$ cat config.mk
export PLATFORM = ihp-sg13g2
export DESIGN_NAME = spi_master_ctrl
export DESIGN_NICKNAME = d
export VERILOG_FILES = /design/src/rtl/spi_master_ctrl.sv
export SDC_FILE = /design/constraint.sdc
export NUM_CORES = 1
export LEC_CHECK = 0
export CORE_AREA = 20 20 96 99
export CTS_CLUSTER_DIAMETER = 80
export DETAILED_ROUTE_END_ITERATION = 8
export DIE_AREA = 0 0 116 119
export DONT_BUFFER_PORTS = 1
export PLACE_DENSITY = 0.79
export SLEW_MARGIN = 20
export SYNTH_ARGS = -nofsm -noshare
export SYNTH_HDL_FRONTEND = slang
export SYNTH_SLANG_ARGS = --single-unit
export TNS_END_PERCENT = 10
$ cat constraint.sdc
create_clock -name CLK -period 2.39 [get_ports CLK]
set_input_delay 0.1195 -clock CLK [delete_from_list [all_inputs] [get_ports CLK]]
set_output_delay 0.1195 -clock CLK [all_outputs]
set_load 0.02 [all_outputs]
$ cat src/rtl/spi_master_ctrl.sv
// SPI mode-0 master sequencer: START -> CS setup -> DATA_W bits -> CS hold -> DONE pulse.
// Define SPI_LSB_FIRST_EN for LSB-first shifting; the default build is MSB-first.
module spi_master_ctrl #(
  parameter int DATA_W  = 8,
  parameter int CLK_DIV = 4
) (
  input  logic              CLK,
  input  logic              CLR,
  input  logic              START,
  input  logic [DATA_W-1:0] TX_DATA,
  input  logic              MISO,
  output logic              SCLK,
  output logic              MOSI,
  output logic              CS_N,
  output logic              BUSY,
  output logic              DONE,
  output logic [DATA_W-1:0] RX_DATA
);

  localparam int BW = $clog2(DATA_W + 1);
  localparam logic [7:0]    DIV_LAST = 8'(CLK_DIV - 1);
  localparam logic [7:0]    DIV_ONE  = 8'd1;
  localparam logic [BW-1:0] BIT_LAST = BW'(DATA_W - 1);
  localparam logic [BW-1:0] BIT_ONE  = BW'(1);

  typedef enum logic [1:0] {IDLE, LEAD, XFER, TRAIL} state_t;

  state_t            state;
  logic [7:0]        div;
  logic [BW-1:0]     bit_cnt;
  logic [DATA_W-1:0] tx_sh;
  logic [DATA_W-1:0] rx_sh;

  always_ff @(posedge CLK or posedge CLR) begin
    if (CLR) begin
      state   <= IDLE;
      div     <= '0;
      bit_cnt <= '0;
      tx_sh   <= '0;
      rx_sh   <= '0;
      SCLK    <= 1'b0;
      MOSI    <= 1'b0;
      CS_N    <= 1'b1;
      BUSY    <= 1'b0;
      DONE    <= 1'b0;
      RX_DATA <= '0;
    end else begin
      DONE <= 1'b0;
      case (state)
        IDLE: begin
          if (START) begin
            tx_sh   <= TX_DATA;
            CS_N    <= 1'b0;
            BUSY    <= 1'b1;
`ifdef SPI_LSB_FIRST_EN
            MOSI    <= TX_DATA[0];
`else
            MOSI    <= TX_DATA[DATA_W-1];
`endif
            div     <= '0;
            bit_cnt <= '0;
            state   <= LEAD;
          end
        end

        LEAD: begin
          if (div == DIV_LAST) begin
            div   <= '0;
            state <= XFER;
          end else begin
            div <= div + DIV_ONE;
          end
        end

        // Each divider wrap toggles SCLK: rising edges sample MISO, falling edges advance MOSI.
        XFER: begin
          if (div == DIV_LAST) begin
            div  <= '0;
            SCLK <= ~SCLK;
            if (!SCLK) begin
`ifdef SPI_LSB_FIRST_EN
              rx_sh <= {MISO, rx_sh[DATA_W-1:1]};
`else
              rx_sh <= {rx_sh[DATA_W-2:0], MISO};
`endif
            end else begin
              bit_cnt <= bit_cnt + BIT_ONE;
              if (bit_cnt == BIT_LAST) begin
                state <= TRAIL;
              end else begin
`ifdef SPI_LSB_FIRST_EN
                tx_sh <= tx_sh >> 1;
                MOSI  <= tx_sh[1];
`else
                tx_sh <= tx_sh << 1;
                MOSI  <= tx_sh[DATA_W-2];
`endif
              end
            end
          end else begin
            div <= div + DIV_ONE;
          end
        end

        TRAIL: begin
          if (div == DIV_LAST) begin
            div     <= '0;
            state   <= IDLE;
            CS_N    <= 1'b1;
            BUSY    <= 1'b0;
            MOSI    <= 1'b0;
            RX_DATA <= rx_sh;
            DONE    <= 1'b1;
          end else begin
            div <= div + DIV_ONE;
          end
        end

        default: state <= IDLE;
      endcase
    end
  end

endmodule

=== Word level (Yosys, flattened, before mapping) ===
Index checks and enable logic that the tools add are counted.

* Register bits: 42
* Latch bits: 0
* RAM bits: 0
* ROM bits: 0
* Bits of input ports: 12
* Output and inout bits: 13
* Word-level logic and storage cells: 71
* Memories kept: 0

* $add $sub $neg: 2
* Multiply operators: 0
* Div/mod/pow operators: 0
* $lt $le $gt $ge: 0
* Eq/ne operators: 12
* Shift operators: 0
* Mux-type cells: 32
* Bitwise gates (word level): 1
* Reduce and logical (&&, ||, !) cells: 13

{| class="wikitable"
|+ Operators with widths
! kind !! number
|-
| two-way mux 7 bit || 4
|-
| two-way mux 8 bit || 2
|-
| one-hot mux 8 bit (2 select lines) || 1
|-
| != test 2 bit, second input constant || 7
|-
| one-hot mux 7 bit (2 select lines) || 1
|-
| two-way mux 2 bit || 6
|-
| two-way mux 4 bit || 3
|-
| AND reduction 6 bit || 2
|-
| two-way mux 1 bit || 10
|-
| adder 8 x 1 -> 8 bit, second input constant || 1
|-
| equality test 8 x 2 -> 1 bit, second input constant || 1
|-
| one-hot mux 2 bit (4 select lines) || 1
|-
| one-hot mux 4 bit (2 select lines) || 1
|-
| AND reduction 3 bit || 2
|-
| AND reduction 5 bit || 1
|-
| adder 4 x 1 -> 4 bit, second input constant || 1
|-
| equality test 2 bit, second input constant || 2
|-
| equality test 4 x 3 -> 1 bit, second input constant || 1
|-
| one-hot mux 1 bit (2 select lines) || 2
|-
| AND reduction 2 bit || 2
|-
| AND reduction 4 bit || 1
|-
| nonzero test 2 bit || 2
|-
| one-hot mux 1 bit (3 select lines) || 1
|-
| nonzero test 3 bit || 1
|-
| other kinds (4) || 4
|}

=== Depth between registers and ports, before layout ===
Gate-level depths: netlist of run 1.

* Depth in word-level cells: 5
* Mapped depth: 6
* Depth with buffers taken out: 5

=== Least setup slack after synthesis of run 1 ===
No wires, ideal clock.

* Path type: register to register
* From: register div[5]
* To: register rx_sh[1]
* Library setup time: 0.122 ns
* Data arrival time: 1.054 ns
* Data required time: 2.268 ns
* Slack: 1.214 ns
* Stages on the path, launching flop included: 6
* Buffers on the path: 0
* Clock period less this slack: 1.176 ns
* Path through: dfrbpq_1 or4_1 nor3_2 inv_2 nor3_2 mux2_1

* Cells in the longest elaborated chain, start to end: 2

{| class="wikitable"
|+ Ends and longest elaborated chain
! element !! RTL line !! source
|-
| start: declaration || 29 || <nowiki>logic [7:0] div;</nowiki>
|-
| start signal: assignment || 71 || <nowiki>div <= div + DIV_ONE;</nowiki>
|-
| start signal: assignment || 101 || <nowiki>div <= div + DIV_ONE;</nowiki>
|-
| start signal: assignment || 115 || <nowiki>div <= div + DIV_ONE;</nowiki>
|-
| equality test 8 x 2 -> 1 bit || 77 || <nowiki>if (div == DIV_LAST) begin</nowiki>
|-
| AND reduction 3 bit (no source line) || - ||
|-
| end signal: assignment || 84 || <nowiki>rx_sh <= {rx_sh[DATA_W-2:0], MISO};</nowiki>
|-
| end: declaration || 32 || <nowiki>logic [DATA_W-1:0] rx_sh;</nowiki>
|}

No other way between the ends.
A chain may end at the register's enable or synchronous reset.

=== Worst setup path in the final report of run 1 ===
* From: register div[5]
* To: register RX_DATA[3]

* Cells in the longest elaborated chain, start to end: 2

{| class="wikitable"
|+ Ends and longest elaborated chain
! element !! RTL line !! source
|-
| equality test 8 x 2 -> 1 bit || 106 || <nowiki>if (div == DIV_LAST) begin</nowiki>
|-
| AND reduction 2 bit (no source line) || - ||
|-
| end signal: assignment || 112 || <nowiki>RX_DATA <= rx_sh;</nowiki>
|-
| end: declaration || 17 || <nowiki>output logic [DATA_W-1:0] RX_DATA</nowiki>
|}

No other way between the ends.

==> reports/results.txt, run 1 <==
Unrepaired setup endpoints after global routing -> false
Unique masters post-synth -> 30
DR vias/cell -> 6.76
Die width -> 116 um
Peak Freq -> 0.631 GHz
CTS resizes -> 0
Syn avg cell area -> 20.2 um2
Max stage delay on crit path -> 0.52 ns
Max VDD drop -> 3430 uV
Row cnt -> 20
Yosys warnings -> 1
H-tree Lvls -> 3
Post CTS Setup Buffer Count -> 0
Root buffer cell -> buf_4
Multi-input combinational cell area -> 0.00140 mm2
Final Non-Filler Cells -> 198
GRT overflow -> 0
Crit path launch type -> flip-flop
Top cell type's share of synthesized area -> 0.575
Antenna-violating nets left -> 0
CP Max Fanout -> 7
# Taps -> 0
Area leader, netlist -> dfrbpq_1
Inserted Diodes -> 0
Pleak -> 146 nW
Hold Vio Cnt, Final -> 0
Clk buf depth -> 2
Post-synthesis register bit count -> 42
Layout area overhead -> 5.47%
Synth area leaders -> dfrbpq_1 (57%), mux2_1 (16%), o21ai_1 (5.1%)
Total Routing Usage GR -> 0.0569
First-pass GRT wire length -> 8700 um
Share of post-route cells with drive strength above 1 -> 0.0657
Initial DRC Count -> 99
Max-fanout violation count -> 0
Largest net degree at the start of global routing -> 9
CP required -> 2.50 ns
Most frequent cell after synthesis -> dfrbpq_1
Drt drc -> 0
Clk slew on worst S/H paths -> 0.05 ns
Drt wl/cell -> 27.2 um
CTS tree -> done
Detailed-route via count -> 1338
Final Skew -> 0.00645 ns
Antenna violations before repair -> 0
Critical path type -> flip-flop to flip-flop
Crit path time final -> 1.59 ns
Register area -> 0.00206 mm2
Setup violations, final -> 0
Pwr dens -> 330 mW/mm2
Final Hold Slack -> 0.0217 ns
Gate Count Post-Synth -> 177
Design Area, Final -> 0.00378 mm2
# IOs -> 25
Crit-path cells -> or4_1 -> nor4_1 -> buf_1 -> mux2_1
Worst slew margin -> 0.752
Port buffer count -> 0
WL final -> 5380 um
Placed Cells -> 182
Dpl cell area -> 0.00360 mm2
Post-synth top cells -> dfrbpq_1 (42), mux2_1 (31), o21ai_1 (20), nand2_1 (14), nor2_1 (10)
Clock Sinks -> 42
Clk Latency, worst-skew pair -> 0.23 ns
Fillers -> 261
Vias in the first global route -> 1365
Arr. time, crit path -> 1.69 ns
Setup TNS -> 0 ns
Worst Setup End Kind -> flip-flop
Mapped Area -> 0.00358 mm2
Final Util -> 0.659
Num CTS Buffers -> 9
Die area -> 0.0138 mm2
Worst-Margin Slew -> 0.621 ns
DRT Pass-1 Iters -> 4
DIE HEIGHT -> 119 um
Hold Crit Class -> primary input to flip-flop
Initial Utilization -> 0.624
Slew Viols, Final -> 0
Routability cong. -> 0.519
Status -> finished clean
Total core area -> 0.00573 mm2
Register area share after synthesis -> 0.575
Placed wire-length estimate -> 4100 um
Nets -> 206
Top FF cell, synth -> dfrbpq_1
Max-cap violation count -> 0
Hold-fix buffers, CTS -> 0
Crit-path slowest cell -> nor4_1
Crit share post-route -> 0.663
Syn_nets -> 189
-- worst paths after layout --
path / end / slack [ns] / start / cells past startpoint
worst max-delay path: RX_DATA[3]$_DFFE_PP0P_ / 0.80 / div[5]$_DFFE_PP0P_ / 4
worst min-delay path: CS_N$_DFFE_PP1P_ / 0.02 / START / 2
worst max register to register: RX_DATA[3]$_DFFE_PP0P_ / 0.80 / div[5]$_DFFE_PP0P_ / 4
worst min register to register: tx_sh[2]$_DFFE_PP0P_ / 0.32 / tx_sh[2]$_DFFE_PP0P_ / 1
max in group asynchronous: tx_sh[6]$_DFFE_PP0P_ / 1.64 / CLR / 4
min in group asynchronous: RX_DATA[0]$_DFFE_PP0P_ / 0.26 / CLR / 2
-- kinds of logic after synthesis --
family | count (synthesis) | share of synthesized area
and+or+nand+nor | 52 | 0.135
DFF | 42 | 0.575
AOI/OAI and AO/OA | 34 | 0.0907
muxes | 31 | 0.157
buffers and inverters | 16 | 0.0340
xor gates and xnor gates | 2 | 0.00811
-- layout make-up --
class                           instances  share of cell area
Clock buffer                            9              0.0346
Sequential cell                        42               0.545
Inverter                                9              0.0135
Timing Repair Buffer                   13              0.0274
Clock inverter                          6             0.00865
Multi-Input combinational cell        119               0.371
-- per-stage QoR --
step / total power, mW / setup slack [ns]
6_report: 1.25 / 0.805
4_1_cts: 1.25 / 0.799
3_3_place_gp: 0.954 / 0.877
3_5_place_dp: 0.954 / 0.806
5_1_grt: 1.28 / 0.690
2_1_floorplan: 0.950 / 1.21
-- cells in the final DEF (no fill, tap or decap), drive strengths merged --
master       Yosys  routed
dfrbpq          42      42
nor3             3       3
a21o             2       2
nor2b            1       1
or3              1       1
xnor2            1       1
nand3b           2       2
nand4            2       2
nor2            10      10
nand2           14      14
nor4             2       2
a21oi            9       9
and4             1       1
o21ai           20      20
xor2             1       1
nand3            4       4
a22oi            2       2
inv              9      15
a221oi           1       1
or2              3       3
nand2b           3       3
or4              3       3
buf              7      21
mux2            31      31
and2             3       3
dlygate4sd3      0       1
-- per-layer routing --
metal | GRT usage | wire (um) | vias to the layer above
Metal1 | - | - | 692
Metal2 | 0.156 | 3040 | 627
Metal3 | 0.0815 | 2240 | 19
Metal4 | 0.00141 | 92 | 0
Metal5 | 0 | 0 | -
-- sequential cells by signal (all words and copies together) (netlist names) --
| register | count |
|---|---|
| RX_DATA | 8 |
| div | 8 |
| rx_sh | 8 |
| tx_sh | 7 |
| bit_cnt | 4 |
| state | 2 |
| BUSY | 1 |
| CS_N | 1 |
| DONE | 1 |
| MOSI | 1 |
| SCLK | 1 |
-- worst max-delay path: cells and delay by family, from the launching register on --
| family | cells | cell delay (ns) |
|---|---|---|
| flip-flops | 1 | 0.23 |
| multiplexers | 1 | 0.19 |
| buffers and inverters | 1 | 0.27 |
| AND/OR/NAND/NOR | 2 | 0.77 |
-- power breakdown --
group / internal (mW) / switching (mW)
Clock: 0.146 / 0.158
Combinational: 0.00342 / 0.00910
Sequential: 0.930 / 0.000383
Total: 1.08 / 0.168
(Power assumes the default switching activity.)
==> run 2: changes to the inputs <==
--- a/config.mk
+++ b/config.mk
@@ -5,12 +5,13 @@
 export SDC_FILE = /design/constraint.sdc
 export NUM_CORES = 1
 export LEC_CHECK = 0
-export CORE_AREA = 20 20 96 99
+export ABC_AREA = 1
+export CORE_AREA = 20 20 98 101
 export CTS_CLUSTER_DIAMETER = 80
 export DETAILED_ROUTE_END_ITERATION = 8
-export DIE_AREA = 0 0 116 119
+export DIE_AREA = 0 0 118 121
 export DONT_BUFFER_PORTS = 1
-export PLACE_DENSITY = 0.79
+export PLACE_DENSITY = 0.76
 export SLEW_MARGIN = 20
 export SYNTH_ARGS = -nofsm -noshare
 export SYNTH_HDL_FRONTEND = slang
==> constraint.sdc (replaced) <==
create_clock -name CLK -period 1.5 [get_ports CLK]
set_input_delay 0.075 -clock CLK [delete_from_list [all_inputs] [get_ports CLK]]
set_output_delay 0.075 -clock CLK [all_outputs]
set_load 0.02 [all_outputs]
==> reports/results.txt, run 2 <==
Post-synthesis register bit count -> 42
Status -> finished clean
Tot Pwr -> 3.79 mW
Top FF cell, synth -> dfrbpq_1
Unrepaired setup endpoints after global routing -> false
Peak Freq -> 0.758 GHz
Initial Utilization -> 0.612
Initial DRC Count -> 68
Setup TNS -> 0 ns
Area leader, netlist -> dfrbpq_1
Crit path launch -> state[1]$_DFFE_PP0P_
Most common cell after layout, fill and taps aside -> dfrbpq_1
Routed wl Metal3 -> 2310 um
Design Area, Final -> 0.00382 mm2
Num CTS Buffers -> 9
Antenna-violating nets left -> 0
Total Routing Usage GR -> 0.0592
WL final -> 5470 um
Post-synth top cells -> dfrbpq_1 (42), nand2_1 (30), inv_1 (26), nor2_1 (26), o21ai_1 (23)
Setup violations, final -> 0
DR vias/cell -> 5.94
Arr. time, crit path -> 1.42 ns
Row cnt -> 20
Unique masters post-synth -> 27
Final Skew -> 0.00457 ns
Die area -> 0.0143 mm2
Crit share post-route -> 0.879
Worst-Margin Slew -> 0.298 ns
CP Max Fanout -> 8
Top cell type's share of synthesized area -> 0.572
Pleak -> 149 nW
Metal4 wire length -> 93 um
Share of post-route cells with drive strength above 1 -> 0.129
Regs by FF count -> RX_DATA: 8 flops, div: 8 flops, rx_sh: 8 flops
Layout area overhead -> 6.20%
Largest net degree at the start of global routing -> 9
Max VDD drop -> 4830 uV
CTS tree -> done
Max-fanout violation count -> 0
DRT Pass-1 Iters -> 4
Pwr dens -> 991 mW/mm2
Yosys warnings -> 1
Placed Cells -> 232
Most frequent cell after synthesis -> dfrbpq_1
Drt wl/cell -> 22.0 um
Hold Vio Cnt, Final -> 0
# Taps -> 0
Port buffer count -> 0
# IOs -> 25
Synth area leaders -> dfrbpq_1 (57%), nand2_1 (6.0%), o21ai_1 (5.8%)
Register area share after synthesis -> 0.572
Drt drc -> 0
Syn avg cell area -> 16.2 um2
Worst slew margin -> 0.881
Multi-input combinational cell area -> 0.00128 mm2
Worst r2r src -> state[1]$_DFFE_PP0P_
Hold Crit Class -> primary input to flip-flop
H-tree Lvls -> 3
GRT overflow -> 0
First-pass GRT wire length -> 9040 um
Post CTS Setup Buffer Count -> 0
Syn_nets -> 234
Hold Startpoint -> TX_DATA[5]
Dpl cell area -> 0.00363 mm2
DIE HEIGHT -> 121 um
Nets -> 257
Slew Viols, Final -> 0
Gate Count Post-Synth -> 222
Clock Sinks -> 42
Most frequent cells in the layout -> dfrbpq_1 (42), inv_1 (32), nand2_1 (30)
Die width -> 118 um
Root buffer cell -> buf_4
Placed wire-length estimate -> 4220 um
Register area -> 0.00206 mm2
Mapped Area -> 0.00360 mm2
Crit path launch type -> flip-flop
Total core area -> 0.00588 mm2
Max-cap violation count -> 0
Detailed-route via count -> 1480
Clk buf depth -> 2
Clk slew on worst S/H paths -> 0.04 ns
Worst Setup End Kind -> flip-flop
Top Layer Used -> Metal4
Crit path time final -> 1.32 ns
Vias in the first global route -> 1508
PnR worst setup slack -> 0.181 ns
Clk Latency, worst-skew pair -> 0.23 ns
CP required -> 1.60 ns
Place WS -> 0.186 ns
Fillers -> 291
Critical path type -> flip-flop to flip-flop
Routability cong. -> 0.498
Inserted Diodes -> 0
DRT Metal2 WL -> 3060 um
Antenna violations before repair -> 0
Final Hold Slack -> 0.0202 ns
Final Util -> 0.650
Final Non-Filler Cells -> 249
[run 2: cell types whose count changed after synthesis, sizes merged, moves of 2 or more]
| cell | before | now |
|---|---|---|
| or2 | 3 | 0 |
| mux2 | 31 | 2 |
| buf | 7 | 5 |
| or4 | 3 | 0 |
| nand2b | 3 | 9 |
| nand3 | 4 | 8 |
| a21oi | 9 | 21 |
| nor2 | 10 | 29 |
| nand2 | 14 | 41 |
| inv | 9 | 31 |
| o21ai | 20 | 23 |
| and2 | 3 | 1 |
[run 2: logic make-up (layout without fill, tap and decap cells)]
logic type / Yosys count / after routing / synth area share
DFF: 42 / 42 / 0.572
buffers and inverters: 36 / 63 / 0.0736
and+or+nand+nor: 96 / 96 / 0.227
muxes: 2 / 2 / 0.0101
AOI/OAI and AO/OA: 46 / 46 / 0.117
[run 2: final cells by class]
cell class,count,area share
sequential,42,0.538
clock inverter,6,0.00854
clock buffer,9,0.0342
inverter,31,0.0475
multi-input combinational,144,0.334
timing repair buffer,17,0.0375
[run 2: what timing repair did]
item / 4_1_cts / 5_1_grt
hold endpoints to repair: 2 / 0
resized for setup: 0 / 0
hold buffers: 2 / 0
[run 2: per-layer routing]
metal | vias up | global-route usage
Metal5 | - | 0
Metal1 | 793 | -
Metal2 | 669 | 0.164
Metal3 | 18 | 0.0846
Metal4 | 0 | 0
[run 2: final timing paths]
check                      cells after the start              endpoint  slack, ns
max in group asynchronous                      3  tx_sh[5]$_DFFE_PP0P_       0.92
setup reg to reg                               7  tx_sh[4]$_DFFE_PP0P_       0.18
setup / recovery                               7  tx_sh[4]$_DFFE_PP0P_       0.18
hold / removal                                 2  tx_sh[5]$_DFFE_PP0P_       0.02
min in group asynchronous                      1      BUSY$_DFFE_PP0P_       0.12
hold reg to reg                                2  tx_sh[0]$_DFFE_PP0P_       0.29
[run 2: worst max-delay path, stage by stage (launching register included)]
cell	delay (ns)
dfrbpq_1	0.28
nor2_2	0.13
nand2_2	0.07
nand2_2	0.07
nor2b_2	0.08
nand3_1	0.28
buf_2	0.18
o21ai_1	0.10
[run 2: where the power goes]
part	switching (mW)	internal [mW]
combinational	0.556	0.346
clock	0.255	0.232
sequential	0.263	2.13
==> run 3: changes to the inputs <==
--- a/config.mk
+++ b/config.mk
@@ -5,13 +5,13 @@
 export SDC_FILE = /design/constraint.sdc
 export NUM_CORES = 1
 export LEC_CHECK = 0
-export ABC_AREA = 1
+export ABC_AREA = 0
 export CORE_AREA = 20 20 98 101
 export CTS_CLUSTER_DIAMETER = 80
 export DETAILED_ROUTE_END_ITERATION = 8
 export DIE_AREA = 0 0 118 121
 export DONT_BUFFER_PORTS = 1
-export PLACE_DENSITY = 0.76
+export PLACE_DENSITY = 0.75
 export SLEW_MARGIN = 20
 export SYNTH_ARGS = -nofsm -noshare
 export SYNTH_HDL_FRONTEND = slang
==> reports/results.txt, run 3 (same netlist as run 1, synthesis figures left out) <==
Status -> finished clean
Total Routing Usage GR -> 0.0579
Largest net degree at the start of global routing -> 9
CP Max Fanout -> 7
Drt drc -> 0
DRT Metal2 WL -> 2910 um
Worst r2r src -> div[5]$_DFFE_PP0P_
Antenna violations before repair -> 0
Peak Freq -> 0.752 GHz
Layout area overhead -> 6.34%
Worst Setup End Kind -> flip-flop
Metal4 wire length -> 159 um
DR vias/cell -> 6.71
Worst slew margin -> 0.852
Final Skew -> 0.00459 ns
Hold Crit Class -> primary input to flip-flop
CP required -> 1.61 ns
Share of post-route cells with drive strength above 1 -> 0.0700
Drt wl/cell -> 26.9 um
Most common cell after layout, fill and taps aside -> dfrbpq_1
# IOs -> 25
Tot Pwr -> 1.98 mW
Final Hold Slack -> 0.0358 ns
Num CTS Buffers -> 9
# Taps -> 0
Clk buf depth -> 2
DRT Pass-1 Iters -> 4
Critical path type -> flip-flop to flip-flop
Setup TNS -> 0 ns
Most frequent cells in the layout -> dfrbpq_1 (42), mux2_1 (31), o21ai_1 (20)
Max-cap violation count -> 0
Crit path time final -> 1.33 ns
Unrepaired setup endpoints after global routing -> false
Antenna-violating nets left -> 0
Inserted Diodes -> 0
Fillers -> 281
Initial Utilization -> 0.609
Hold Vio Cnt, Final -> 0
Crit path launch type -> flip-flop
Crit share post-route -> 0.887
Detailed-route via count -> 1342
Hold-fix buffers, CTS -> 2
Routability cong. -> 0.483
Pleak -> 151 nW
Clk slew on worst S/H paths -> 0.04 ns
Worst-Margin Slew -> 0.371 ns
Row cnt -> 20
Setup violations, final -> 0
H-tree Lvls -> 3
Routed wl Metal3 -> 2310 um
Initial DRC Count -> 55
CTS tree -> done
WL final -> 5390 um
Die width -> 118 um
First-pass GRT wire length -> 9090 um
Total core area -> 0.00588 mm2
Max-fanout violation count -> 0
Clock Sinks -> 42
Slew Viols, Final -> 0
Clk Latency, worst-skew pair -> 0.23 ns
Root buffer cell -> buf_4
Vias in the first global route -> 1415
GRT overflow -> 0
Post CTS Setup Buffer Count -> 0
Crit path launch -> div[5]$_DFFE_PP0P_
CTS resizes -> 0
Die area -> 0.0143 mm2
Pwr dens -> 521 mW/mm2
Nets -> 208
Placed wire-length estimate -> 3990 um
Max VDD drop -> 2360 uV
Arr. time, crit path -> 1.44 ns
Port buffer count -> 0
Hold Startpoint -> START
DIE HEIGHT -> 121 um
Regs by FF count -> RX_DATA: 8 flops, div: 8 flops, rx_sh: 8 flops
[run 3: cell types whose count changed in the layout (fill, tap and decap cells not counted), moves of 4 or more]
cell	delta
nand3_1	-4
inv_1	-18
nand2b_1	-5
nand2_2	-11
nand2_1	-16
mux2_1	+29
a21oi_1	-12
nor2_1	-16
[run 3: power by group]
group	internal, mW	switching (mW)
Clock	0.232	0.245
Sequential	1.48	0.000649
Combinational	0.00685	0.0153
[run 3: final timing paths]
kind                                                to  slack [ns]  depth (start not counted)
worst max register to register  RX_DATA[4]$_DFFE_PP0P_        0.17                          4
min in group asynchronous       RX_DATA[5]$_DFFE_PP0P_        0.05                          1
max in group asynchronous       RX_DATA[0]$_DFFE_PP0P_        0.95                          3
worst max-delay path            RX_DATA[4]$_DFFE_PP0P_        0.17                          4
worst min-delay path              state[0]$_DFFE_PP0P_        0.04                          2
worst min register to register    tx_sh[0]$_DFFE_PP0P_        0.32                          1
[run 3: metal layers]
| layer | part of all wire | global-route usage | vias to the layer above |
|---|---|---|---|
| Metal5 | 0 | 0 | - |
| Metal4 | 0.030 | 0.000344 | 0 |
| Metal3 | 0.43 | 0.0856 | 38 |
| Metal2 | 0.54 | 0.156 | 604 |
| Metal1 | - | - | 700 |
[run 3: through the flow]
step | std cells | utilization | area (um2) | setup WS, ns
finish | 200 | 0.648 | 3810 | 0.169
global route | 200 | 0.648 | 3810 | 0.0996
CTS | 200 | 0.648 | 3810 | 0.179
detailed placement | 183 | 0.614 | 3610 | 0.195
global placement | 183 | 0.614 | 3610 | 0.245
floorplan | 177 | - | 3580 | 0.324
[run 3: worst max-delay path, cell delays in order (launching register included)]
cell      delay (ns)
dfrbpq_1        0.23
or4_1           0.25
nor4_1          0.34
buf_4           0.23
mux2_1          0.17
[run 3: area by class of cell]
class / count / area, um2 / share of cell area
Clock inverter: 6 / 32.7 / 0.00858
Timing Repair Buffer: 15 / 134 / 0.0353
Sequential cell: 42 / 2060 / 0.541
Multi-Input combinational cell: 119 / 1400 / 0.368
Clock buffer: 9 / 131 / 0.0343
Inverter: 9 / 50.8 / 0.0133
